File: config.mk
export PLATFORM = ihp-sg13g2
export DESIGN_NAME = hazard_ctrl
export DESIGN_NICKNAME = d
export VERILOG_FILES = /design/src/rtl/hazard_ctrl.sv
export SDC_FILE = /design/constraint.sdc
export NUM_CORES = 1
export LEC_CHECK = 0
export BUFFER_PORTS_ARGS = -buffer_cell sg13g2_buf_1
export CAP_MARGIN = 10
export CORE_ASPECT_RATIO = 0.75
export CORE_UTILIZATION = 55
export DETAILED_ROUTE_END_ITERATION = 10
export GPL_ROUTABILITY_DRIVEN = 0
export GPL_TIMING_DRIVEN = 0
export HOLD_SLACK_MARGIN = 0.15
export MAX_ROUTING_LAYER = Metal4
export PLACE_DENSITY = 0.88
export SETUP_SLACK_MARGIN = 0.5
export SKIP_CTS_REPAIR_TIMING = 1
export SLEW_MARGIN = 20
export SYNTH_ARGS = -nofsm -noshare
export SYNTH_HDL_FRONTEND = slang
export SYNTH_SLANG_ARGS = --single-unit
export TNS_END_PERCENT = 5
File: constraint.sdc
create_clock -name clk -period 1.9 [get_ports clk]
set_clock_uncertainty 0.05 [all_clocks]
set_input_delay 0.095 -clock clk [delete_from_list [all_inputs] [get_ports clk]]
set_output_delay 0.095 -clock clk [all_outputs]
set_load 0.02 [all_outputs]
File: src/rtl/hazard_ctrl.sv
// -----------------------------------------------------------------------------
// hazard_ctrl
//
// Hazard and sequencing controller for a 5-stage RISC pipeline
// (IF/ID/EX/MEM/WB).
//   * Produces the per-stage stall and flush enables.
//   * Selects the EX-stage forwarding sources.
//   * Holds the whole pipeline while a data memory access is pending.
//   * A watchdog latches a sticky error if a memory access never completes.
//   * Keeps saturating counters of stall cycles and taken-branch flushes.
//
// Ports
//   clk, rst              clock; asynchronous active-low reset
//   id_*                  source registers read by the instruction in ID
//   ex_*                  operands, destination and control of the EX instruction
//   mem_rd/mem_reg_write  destination register and RegWrite in MEM
//   wb_rd/wb_reg_write    destination register and RegWrite in WB
//   mem_req, mem_ready    data memory handshake
//   stall_if..stall_mem   hold the PC and the IF/ID, ID/EX and EX/MEM registers
//   flush_id, flush_ex    clear the IF/ID and ID/EX control bits
//   fwd_a, fwd_b          EX operand select (00 regfile, 10 MEM, 01 WB)
//   mem_err               sticky memory timeout error
//   stall_cnt, flush_cnt  saturating performance counters
//   state                 FSM state (RUN=0, WAIT=1, ERROR=2)
// -----------------------------------------------------------------------------
module hazard_ctrl #(
  parameter int MEM_TIMEOUT = 16,
  parameter int CNT_W       = 16
) (
  input  logic             clk,
  input  logic             rst,
  input  logic [4:0]       id_rs1,
  input  logic [4:0]       id_rs2,
  input  logic             id_use_rs1,
  input  logic             id_use_rs2,
  input  logic [4:0]       ex_rs1,
  input  logic [4:0]       ex_rs2,
  input  logic [4:0]       ex_rd,
  input  logic             ex_reg_write,
  input  logic [1:0]       ex_result_src,
  input  logic             ex_branch,
  input  logic             ex_zero,
  input  logic [4:0]       mem_rd,
  input  logic             mem_reg_write,
  input  logic [4:0]       wb_rd,
  input  logic             wb_reg_write,
  input  logic             mem_req,
  input  logic             mem_ready,
  output logic             stall_if,
  output logic             stall_id,
  output logic             stall_ex,
  output logic             stall_mem,
  output logic             flush_id,
  output logic             flush_ex,
  output logic [1:0]       fwd_a,
  output logic [1:0]       fwd_b,
  output logic             mem_err,
  output logic [CNT_W-1:0] stall_cnt,
  output logic [CNT_W-1:0] flush_cnt,
  output logic [1:0]       state
);

  typedef enum logic [1:0] {
    RUN   = 2'd0,
    WAIT  = 2'd1,
    ERROR = 2'd2
  } state_t;

  // Wide enough to hold MEM_TIMEOUT-1 for any legal MEM_TIMEOUT.
  localparam int TO_W = $clog2(MEM_TIMEOUT + 1);

  state_t           state_reg;
  logic [TO_W-1:0]  to_cnt_reg;
  logic             mem_err_reg;
  logic [CNT_W-1:0] stall_cnt_reg;
  logic [CNT_W-1:0] flush_cnt_reg;

  logic mw;
  logic taken;
  logic lu;

  assign mw    = mem_req & ~mem_ready;
  assign taken = ex_branch & ex_zero;
  assign lu    = ex_reg_write & (ex_result_src == 2'b01) & (ex_rd != 5'd0) &
                 ((id_use_rs1 & (id_rs1 == ex_rd)) | (id_use_rs2 & (id_rs2 == ex_rd)));

  // ---------------------------------------------------------------------------
  // Stall / flush generation (strict priority, same-cycle).
  // stall_front covers IF and ID, stall_back covers EX and MEM.
  // ---------------------------------------------------------------------------
  logic stall_front;
  logic stall_back;
  logic flush_id_c;
  logic flush_ex_c;
  logic flush_taken;

  always_comb begin
    stall_front = 1'b0;
    stall_back  = 1'b0;
    flush_id_c  = 1'b0;
    flush_ex_c  = 1'b0;
    flush_taken = 1'b0;
    if (!rst) begin
      // Controls stay quiet while reset is asserted.
    end else if (state_reg == ERROR || mw) begin
      // Branches and load-uses are re-presented by the held registers later.
      stall_front = 1'b1;
      stall_back  = 1'b1;
    end else if (taken) begin
      // A load-use behind a taken branch is on the wrong path: flush wins.
      flush_id_c  = 1'b1;
      flush_ex_c  = 1'b1;
      flush_taken = 1'b1;
    end else if (lu) begin
      // Hold IF/ID and push a bubble into EX for one cycle.
      stall_front = 1'b1;
      flush_ex_c  = 1'b1;
    end
  end

  assign stall_if  = stall_front;
  assign stall_id  = stall_front;
  assign stall_ex  = stall_back;
  assign stall_mem = stall_back;
  assign flush_id  = flush_id_c;
  assign flush_ex  = flush_ex_c;

  // ---------------------------------------------------------------------------
  // Forwarding: one identical selector per EX operand, MEM beats WB.
  // ---------------------------------------------------------------------------
  logic [4:0] ex_src  [2];
  logic [1:0] fwd_sel [2];

  assign ex_src[0] = ex_rs1;
  assign ex_src[1] = ex_rs2;

  for (genvar gi = 0; gi < 2; gi++) begin : g_fwd
    assign fwd_sel[gi] =
      (mem_reg_write && mem_rd != 5'd0 && mem_rd == ex_src[gi]) ? 2'b10 :
      (wb_reg_write  && wb_rd  != 5'd0 && wb_rd  == ex_src[gi]) ? 2'b01 :
                                                                   2'b00;
  end

  assign fwd_a = fwd_sel[0];
  assign fwd_b = fwd_sel[1];

  // ---------------------------------------------------------------------------
  // Memory wait FSM with watchdog. to_cnt_reg counts consecutive waiting
  // cycles; the entry cycle counts as 1, so ERROR is reached MEM_TIMEOUT-1
  // edges after entering WAIT.
  // ---------------------------------------------------------------------------
  always_ff @(posedge clk or negedge rst) begin
    if (!rst) begin
      state_reg   <= RUN;
      to_cnt_reg  <= '0;
      mem_err_reg <= 1'b0;
    end else begin
      case (state_reg)
        RUN: begin
          if (mw) begin
            state_reg  <= WAIT;
            to_cnt_reg <= TO_W'(1);
          end
        end
        WAIT: begin
          if (!mw) begin
            // Completed, or mem_req dropped (tolerated protocol violation).
            state_reg  <= RUN;
            to_cnt_reg <= '0;
          end else if (to_cnt_reg == TO_W'(MEM_TIMEOUT - 1)) begin
            state_reg   <= ERROR;
            mem_err_reg <= 1'b1;
          end else begin
            to_cnt_reg <= to_cnt_reg + TO_W'(1);
          end
        end
        ERROR: begin
          // Absorbing; only reset leaves this state.
          mem_err_reg <= 1'b1;
        end
        default: begin
          state_reg  <= RUN;
          to_cnt_reg <= '0;
        end
      endcase
    end
  end

  assign state   = state_reg;
  assign mem_err = mem_err_reg;

  // ---------------------------------------------------------------------------
  // Saturating performance counters.
  // ---------------------------------------------------------------------------
  always_ff @(posedge clk or negedge rst) begin
    if (!rst) begin
      stall_cnt_reg <= '0;
      flush_cnt_reg <= '0;
    end else begin
      if (stall_front && stall_cnt_reg != '1)
        stall_cnt_reg <= stall_cnt_reg + CNT_W'(1);
      if (flush_taken && flush_cnt_reg != '1)
        flush_cnt_reg <= flush_cnt_reg + CNT_W'(1);
    end
  end

  assign stall_cnt = stall_cnt_reg;
  assign flush_cnt = flush_cnt_reg;

endmodule
==> results.toml, run 1 <==
[synthesis]
yosysWarnings = 1
ys_types = 29
synth_comb_area_leader = "simple AND/OR/NAND/NOR gates"
synth.top_cell.area_share_pct = 48.1
synth_ff_type = "dfrbpq_1"
avgSynthCellArea_um2 = 17.9
synth_compound_area_share_pct = 4.89
synth_common_cells = "dfrbpq_1 (40), xnor2_1 (32), xor2_1 (26)"
synth_cells = 228
synth_fp_nets = 276
synthMostInstantiatedCell = "dfrbpq_1"
synth-seq-area-share_pct = 48.1
netlist_area_um2 = 4080
synth_top_area_cell = "dfrbpq_1"
ys_ff_latch = 40
synth_xor_area_share_pct = 20.6
synth_area_leaders = "dfrbpq_1 (48%), xnor2_1 (11%), xor2_1 (9.3%)"
synth.area.mux_share_pct = 0.445
yosys.area_share.simple_pct = 23.1

[clocking]
cts_max_path_buffers = 2
cts.sinks = 40
h-tree-depth = 3
cts_root_buf = "buf_4"
clk_latency_ps = 220
cts_buffers = 9
clk_pin_slew_ps = 40
cts_tree = "done"

[sta]
fmax_ghz = 0.699
tightestPinTransition_ps = 238
relSlewSlack_pct = 90.5
fin_tns_setup_ps = 0
setup_viol = 0
drv_fanout = 0
hold_viol = 0
slew_viol_final = 0
grt_setup_unrepaired = "yes"
fin_crit_sh_pct = 75.3
min_period_ps = 1430
hold_slack_ps = 159

[cells_and_area]
design_area_um2 = 5130
syn_to_final_growth_pct = 25.9
n_fill_cell = 315
nets = 409
regArea_um2 = 1970
layoutNonFillerInstCount = 359
final_core_util_pct = 72.3
multiInputGateArea_um2 = 2010
antennaDiodeCount = 0
final_layout_size_suffix_gt1_share_pct = 6.96

[run]
cap_violations = 0

[grt]
antenna_found_initial = 0
first_global_vias = 2066
globalRouteTotalUtil_pct = 10.6
grt-ovfl-total = 0
grt_pass1_wl_um = 12800
grt_max_degree = 9

[min_path]
min_path_type = "in -> async"

[setup_path]
rr_worst_depth = 9
path_class = "reg -> reg"
cp-end-kind = "flop"
r2r_end = "stall_cnt[13]"
crit_path_start_kind = "flop"
path_max_fanout = 8
cp.required_ps = 1950
r2r-start = "stall_cnt[2]"
rrSetupSlack_ps = 470
crit_arrival_ps = 1480

[die]
coreArea_um2 = 7100
die_w_um = 134
die_area_um2 = 14700
initial_core_util_pct = 57.4
tap_cells = 0
row_count = 19
io-pin-count = 93
die_y_um = 110

[status]
status = "completed"

[routing]
first_pass_iters = 4
drtAntennaViolNets = 0
avgViaCountPerCell = 5.68
drc_errors = 0
drt_iter0_drc = 69
wl_per_cell_um = 24.3
vias = 2039
wl_um = 8740

[placement]
dp_hpwl_um = 6990
port_buffers = 92
post-place-cells = 329
dpl-instance-area_um2 = 4810

[pwr]
leakagePower_nw = 153
ir_drop_v = 0.00468
power.density_nw_per_um2 = 403
-- cells in the final DEF (no fill, tap or decap), types with 3 or more instances in the layout --
master      n
or4_1       4
inv_1       7
nand3_1    23
o21ai_1    10
nand4_1    11
nand2b_1    5
buf_2       3
dfrbpq_2    3
and2_1     10
buf_1     121
buf_4      13
a21oi_1     5
and3_1      5
xor2_1     26
a21o_1      3
dfrbpq_1   37
and4_1      4
xnor2_1    32
nor3_1      3
nor2_1      4
nand2_1    10
nor4_1      8
-- worst max path at each step --
stage	start	end	slack, ps	cells after the start
3_3_place_gp	rst	flush_cnt[12]	-490	6
3_5_place_dp	rst	flush_cnt[12]	200	8
6_report	stall_cnt[2]	stall_cnt[13]	470	9
5_1_grt	stall_cnt[3]	stall_cnt[2]	400	9
2_1_floorplan	stall_cnt[2]	stall_cnt[13]	510	8
4_1_cts	stall_cnt[2]	stall_cnt[13]	260	9
-- layout make-up --
cell class,count,area share (%)
buffer,7,1.63
clock buffer,9,2.54
inverter,7,0.742
multi-input combinational,174,39.2
sequential,40,38.3
timing repair buffer,122,17.6
-- per-stage QoR --
| step | power, mW | setup WS [ps] |
|---|---|---|
| after global routing | 2.15 | 402 |
| final | 2.07 | 469 |
| after CTS | 2.04 | 257 |
| after detailed placement | 1.69 | 199 |
| after floorplan | 1.55 | 511 |
| after global placement | 1.68 | -490 |
-- layer usage --
| metal | global-route usage [%] | wire length (um) | share of wire, % | vias to the layer above |
|---|---|---|---|---|
| Metal4 | 0 | 201 | 2.3 | 0 |
| Metal3 | 12.3 | 3800 | 44 | 38 |
| Metal2 | 19.2 | 4730 | 54 | 913 |
| Metal5 | - | 0 | 0 | - |
| Metal1 | - | - | - | 1088 |
-- report_power, final --
group          internal [mW]  switching, mW  total (mW)
registers               1.30         0.0723        1.37
logic                  0.151          0.202       0.353
clock network          0.173          0.176       0.349
-- kinds of logic after synthesis --
| group | after synthesis |
|---|---|
| AO/OA/AOI/OAI | 20 |
| XOR/XNOR | 58 |
| buffers and inverters | 14 |
| flip-flops | 40 |
| multiplexers | 1 |
| AND/OR/NAND/NOR | 95 |
-- worst max-delay path: stages (launching register included) --
cell and delay, ps:
dfrbpq_2 200, and4_1 180, and4_1 160, and2_2 120
buf_8 80, nand3_1 140, buf_4 120, buf_4 100
nand4_1 70, xnor2_1 90
(Power assumes the default switching activity.)
==> inputs of run 2 (changes only) <==
--- a/config.mk
+++ b/config.mk
@@ -5,16 +5,17 @@
 export SDC_FILE = /design/constraint.sdc
 export NUM_CORES = 1
 export LEC_CHECK = 0
+export ABC_AREA = 1
 export BUFFER_PORTS_ARGS = -buffer_cell sg13g2_buf_1
 export CAP_MARGIN = 10
 export CORE_ASPECT_RATIO = 0.75
-export CORE_UTILIZATION = 55
+export CORE_UTILIZATION = 53
 export DETAILED_ROUTE_END_ITERATION = 10
 export GPL_ROUTABILITY_DRIVEN = 0
 export GPL_TIMING_DRIVEN = 0
 export HOLD_SLACK_MARGIN = 0.15
 export MAX_ROUTING_LAYER = Metal4
-export PLACE_DENSITY = 0.88
+export PLACE_DENSITY = 0.82
 export SETUP_SLACK_MARGIN = 0.5
 export SKIP_CTS_REPAIR_TIMING = 1
 export SLEW_MARGIN = 20
==> constraint.sdc (replaced) <==
create_clock -name clk -period 1.4 [get_ports clk]
set_clock_uncertainty 0.05 [all_clocks]
set_input_delay 0.07 -clock clk [delete_from_list [all_inputs] [get_ports clk]]
set_output_delay 0.07 -clock clk [all_outputs]
set_load 0.02 [all_outputs]
==> run 2 against run 1 <==
  * The flow now finishes with violations (setup timing)
  * Sequential share of layout area is 7.5 points lower
  * First-iteration DRC count is 90% higher
  * Setup slack worse by 950 ps
  * Die area is 15% higher
  * Cell area is 25% higher
  * Synthesized area is 18% higher
  * Utilization is 1.8 points higher
  * Flip-flop and latch count stayed put
  * Non-clock buffer count is 35 higher
  * Global-route usage is 0.21 points higher
  * Critical endpoint is now stall_cnt[4]
==> results.toml, run 2 <==
[synthesis]
synth_fp_nets = 387
synthMostInstantiatedCell = "nand2_1"
ys_types = 26
avgSynthCellArea_um2 = 14.1
netlist_area_um2 = 4790
synth-seq-area-share_pct = 40.9
yosysWarnings = 1
synth_ff_type = "dfrbpq_1"
synth_top_area_cell = "dfrbpq_1"
ys_ff_latch = 40
synth_cells = 339
synth_common_cells = "nand2_1 (57), nand3_1 (42), dfrbpq_1 (40)"
synth_area_leaders = "dfrbpq_1 (41%), nand2_1 (8.6%), nand3_1 (8.0%)"
synth.top_cell.area_share_pct = 40.9

[setup_path]
path_max_fanout = 5
cp-end-kind = "flop"
cp.required_ps = 1460
crit_arrival_ps = 1940
path_class = "reg -> reg"
crit_path_start_kind = "flop"
rr_worst_depth = 14

[grt]
antenna_found_initial = 0
grt_max_degree = 9
grt-ovfl-total = 0
first_global_vias = 2488
grt_pass1_wl_um = 15500
globalRouteTotalUtil_pct = 10.9

[cells_and_area]
layout_common_cells = "buf_1 (141), nand2_1 (44), nand3_1 (42)"
mostFrequentLayoutCell = "buf_1"
syn_to_final_growth_pct = 34.4
antennaDiodeCount = 0
nets = 551
final_core_util_pct = 74.1
final_layout_size_suffix_gt1_share_pct = 20.3
design_area_um2 = 6440

[sta]
fin_crit_sh_pct = 135
setup_viol = 34
hold_slack_ps = 87.3
hold_viol = 0
finalWorstSetupSlack_ps = -485
slew_viol_final = 0
relSlewSlack_pct = 90.2
grt_setup_unrepaired = "yes"
drv_fanout = 0
tightestPinTransition_ps = 246
min_period_ps = 1880
fmax_ghz = 0.531

[routing]
drt_iter0_drc = 131
vias = 2814
drc_errors = 0
first_pass_iters = 4
wl_per_cell_um = 21.9
wl_um = 11100
routed-wl-metal3_um = 4110
metal2_length_um = 6510
wl_metal4_um = 480
avgViaCountPerCell = 5.54
drtAntennaViolNets = 0

[clocking]
h-tree-depth = 3
cts.sinks = 40
cts_root_buf = "buf_4"
cts_max_path_buffers = 2
clk_pin_slew_ps = 40
cts_tree = "done"
cts_buffers = 9
clk_latency_ps = 230

[pwr]
power.density_nw_per_um2 = 400
leakagePower_nw = 181
ir_drop_v = 0.00503

[die]
die_y_um = 117
row_count = 21
io-pin-count = 93
coreArea_um2 = 8690
die_w_um = 145
initial_core_util_pct = 55.2
die_area_um2 = 17000
tap_cells = 0

[min_path]
whs_path_depth = 5
min_path_type = "in -> reg"

[placement]
port_buffers = 92
dpl-instance-area_um2 = 5580
post-place-ws_ps = -757
dp_hpwl_um = 8060

[status]
violations = "setup timing"
status = "complete, but fails checks"

[run]
cap_violations = 0
## run 2: cell types whose count changed in the layout (fill, tap and decap cells not counted), sizes merged, moves of 7 or more
cell,previous run,this run
inv,7,36
xor2,26,17
and2,11,1
nor2,4,14
nor3,4,17
xnor2,32,22
nand2,10,81
nand3,23,42
buf,138,180
nand4,11,4
nor2b,1,21
## run 2: worst paths after layout
kind | startpoint | to | slack, ps
max in group asynchronous | rst | stall_cnt[12] | 770
max | stall_cnt[0] | stall_cnt[4] | -480
min | ex_zero | flush_cnt[1] | 90
max reg2reg | stall_cnt[0] | stall_cnt[4] | -480
min reg2reg | to_cnt_reg[4] | to_cnt_reg[4] | 240
min in group asynchronous | rst | stall_cnt[10] | 180
## run 2: kinds of logic (layout without fill, tap and decap cells)
group | after synthesis | count (layout) | share of synthesized area (%)
multiplexers | 1 | 1 | 0.379
flip-flops | 40 | 40 | 40.9
XOR/XNOR | 39 | 39 | 11.8
AO/OA/AOI/OAI | 21 | 21 | 3.98
buffers and inverters | 47 | 216 | 6.97
AND/OR/NAND/NOR | 191 | 191 | 36.0
## run 2: final cells by class
class	instances	area, um2
Timing Repair Buffer	153	1350
Inverter	36	205
Clock buffer	16	181
Buffer	11	138
Sequential cell	40	1980
Multi-Input combinational cell	252	2580
Fill cell	409	2250
## run 2: per-layer routing
layer / vias to the layer above / global-route usage (%) / part of all wire (%)
Metal5: - / - / 0
Metal4: 0 / 0 / 4.3
Metal3: 85 / 10.8 / 37
Metal2: 1274 / 21.8 / 59
Metal1: 1455 / - / -
## run 2: metrics by stage
stage	setup TNS, ps	instances	total power, mW
floorplan	-8930	339	1.85
global placement	-24960	431	1.97
detailed placement	-19760	446	1.99
CTS	-20280	462	2.53
global route	-17530	508	2.67
finish	-13540	508	2.58
## run 2: critical path, cell delays in order (launching register included)
cell and delay [ps]:
dfrbpq_2 210, nand2_2 80, nor3_2 160, nand4_1 140
buf_2 110, nor3_2 120, nand3_1 200, nor3_2 190
nand3_1 120, buf_4 100, nand2_2 40, buf_8 80
buf_1 80, nand2_2 50, nand2_2 30
## run 2: report_power, final
group	internal, mW	switching (mW)
clock	0.292	0.263
sequential	1.60	0.0424
combinational	0.173	0.205
total	2.07	0.511
==> inputs of run 3 (changes only) <==
--- a/config.mk
+++ b/config.mk
@@ -9,13 +9,13 @@
 export BUFFER_PORTS_ARGS = -buffer_cell sg13g2_buf_1
 export CAP_MARGIN = 10
 export CORE_ASPECT_RATIO = 0.75
-export CORE_UTILIZATION = 53
+export CORE_UTILIZATION = 57
 export DETAILED_ROUTE_END_ITERATION = 10
 export GPL_ROUTABILITY_DRIVEN = 0
 export GPL_TIMING_DRIVEN = 0
 export HOLD_SLACK_MARGIN = 0.15
 export MAX_ROUTING_LAYER = Metal4
-export PLACE_DENSITY = 0.82
+export PLACE_DENSITY = 0.88
 export SETUP_SLACK_MARGIN = 0.5
 export SKIP_CTS_REPAIR_TIMING = 1
 export SLEW_MARGIN = 20
==> constraint.sdc (replaced) <==
create_clock -name clk -period 2.3 [get_ports clk]
set_clock_uncertainty 0.05 [all_clocks]
set_input_delay 0.115 -clock clk [delete_from_list [all_inputs] [get_ports clk]]
set_output_delay 0.115 -clock clk [all_outputs]
set_load 0.02 [all_outputs]
==> run 3 against run 2 <==
  * The run now ends clean
  * Critical endpoint is now stall_cnt[8]
  * Critical path depth increased by 1
  * Total power fell by 42%
  * Sequential share of layout area increased by 1.6 points
  * Wire length is 2.8% lower
==> results.toml, run 3 (synthesis gave the netlist of run 2 again) <==
[status]
status = "completed"

[setup_path]
r2r_end = "stall_cnt[8]"
cp.required_ps = 2360
path_max_fanout = 5
slowest_stage = "dfrbpq_2"
cp-end-kind = "flop"
rr_worst_depth = 15
path_cells = "nand2_2 > nor3_2 > nand4_1 > buf_2 > nor3_2 > nand3_1 > buf_4 > nor3_2 > nand3_1 > buf_4 > nand2_2 > buf_8 > buf_1 > nand2_2 > nand2_2"
crit_top_cell = "nand2_2"
rrSetupSlack_ps = 400
crit_path_start_kind = "flop"
r2r-start = "stall_cnt[0]"
path_class = "reg -> reg"
max_stage_delay_ps = 210
crit_arrival_ps = 1960

[clocking]
cts_tree = "done"
cts.sinks = 40
cts_buffers = 9
clk_pin_slew_ps = 40
h-tree-depth = 3
cts_max_path_buffers = 2
cts_root_buf = "buf_4"
clk_latency_ps = 230

[routing]
drt_iter0_drc = 173
wl_um = 10800
vias = 2728
avgViaCountPerCell = 5.50
drtAntennaViolNets = 0
first_pass_iters = 4
drc_errors = 0
wl_per_cell_um = 21.8

[pwr]
switchingPower_uw = 293
seqPwrFrac_pct = 66.5
ir_drop_v = 0.00281
p_clk_share_pct = 19.4
p_int_mw = 1.21
leakagePower_nw = 156
power.density_nw_per_um2 = 246
p_comb_share_pct = 14.1
power_mw = 1.50
sw_frac_of_total_pct = 19.5

[die]
tap_cells = 0
die_w_um = 141
die_area_um2 = 16100
die_y_um = 114
io-pin-count = 93
initial_core_util_pct = 60.0
coreArea_um2 = 7980
row_count = 20

[sta]
slew_viol_final = 0
grt_setup_unrepaired = "yes"
tightestPinTransition_ps = 250
hold_slack_ps = 172
hold_viol = 0
relSlewSlack_pct = 90.0
fin_crit_sh_pct = 82.7
finalWorstSetupSlack_ps = 397
min_period_ps = 1900
drv_fanout = 0
setup_viol = 0
fmax_ghz = 0.526

[cells_and_area]
antennaDiodeCount = 0
final_layout_size_suffix_gt1_share_pct = 12.7
mostFrequentLayoutCell = "buf_1"
n_fill_cell = 353
final_core_util_pct = 76.4
syn_to_final_growth_pct = 27.3
nets = 546
layout_common_cells = "buf_1 (140), nand2_1 (57), nand3_1 (42)"

[grt]
globalRouteTotalUtil_pct = 11.9
grt_max_degree = 9
antenna_found_initial = 0
grt-ovfl-total = 0
first_global_vias = 2507
grt_pass1_wl_um = 15500

[min_path]
min_path_type = "in -> async"

[run]
cap_violations = 0

[placement]
dp_hpwl_um = 8240
port_buffers = 92
post-place-ws_ps = 46.6
run 3: cell count changes in the layout (fill, tap and decap cells not counted), moves of 4 or more:
cell,previous run,this run
nand2_2,37,24
buf_2,15,8
inv_1,31,35
inv_2,5,1
dfrbpq_2,11,6
dfrbpq_1,29,34
buf_8,8,2
nand2_1,44,57
run 3: routing by layer:
| metal | routed length [um] | global-route usage (%) |
|---|---|---|
| Metal5 | 0 | - |
| Metal4 | 501 | 0 |
| Metal3 | 4130 | 12.5 |
| Metal2 | 6150 | 22.8 |
run 3: per-stage QoR:
stage | instance area (um2) | instances | TNS, ps
2_1_floorplan | 4790 | 339 | 0
3_3_place_gp | 5460 | 431 | -350
3_5_place_dp | 5570 | 446 | 0
4_1_cts | 5700 | 455 | 0
5_1_grt | 6100 | 496 | 0
6_report | 6100 | 496 | 0
run 3: how the worst max path moves through the flow:
stage / start / to / slack, ps / cells past startpoint
3_5_place_dp: stall_cnt[0] / stall_cnt[5] / 50 / 13
5_1_grt: stall_cnt[0] / stall_cnt[8] / 230 / 15
6_report: stall_cnt[0] / stall_cnt[8] / 400 / 15
2_1_floorplan: stall_cnt[0] / stall_cnt[4] / 530 / 12
4_1_cts: stall_cnt[0] / stall_cnt[5] / 30 / 13
3_3_place_gp: rst / flush_cnt[13] / -60 / 9
run 3: cell type report:
cell class	count	area, um2	area share (%)
multi-input combinational	252	2500	41.0
buffer	11	138	2.26
inverter	36	198	3.24
sequential	40	1970	32.3
clock buffer	9	131	2.14
timing repair buffer	148	1160	19.1
run 3: critical path, delay by kind of cell (launching register included):
kind / cells / cell delay [ps]
flops: 1 / 210
simple gates: 10 / 1030
buf+inv: 5 / 510
run 3: power groups by stage:
stage	clock, mW	combinational, mW	sequential, mW
final	0.291	0.212	0.998
after global routing	0.327	0.231	1.00
after CTS	0.299	0.202	0.995
after detailed placement	0	0.200	1.01
after global placement	0	0.189	1.01
after floorplan	0	0.0993	1.02
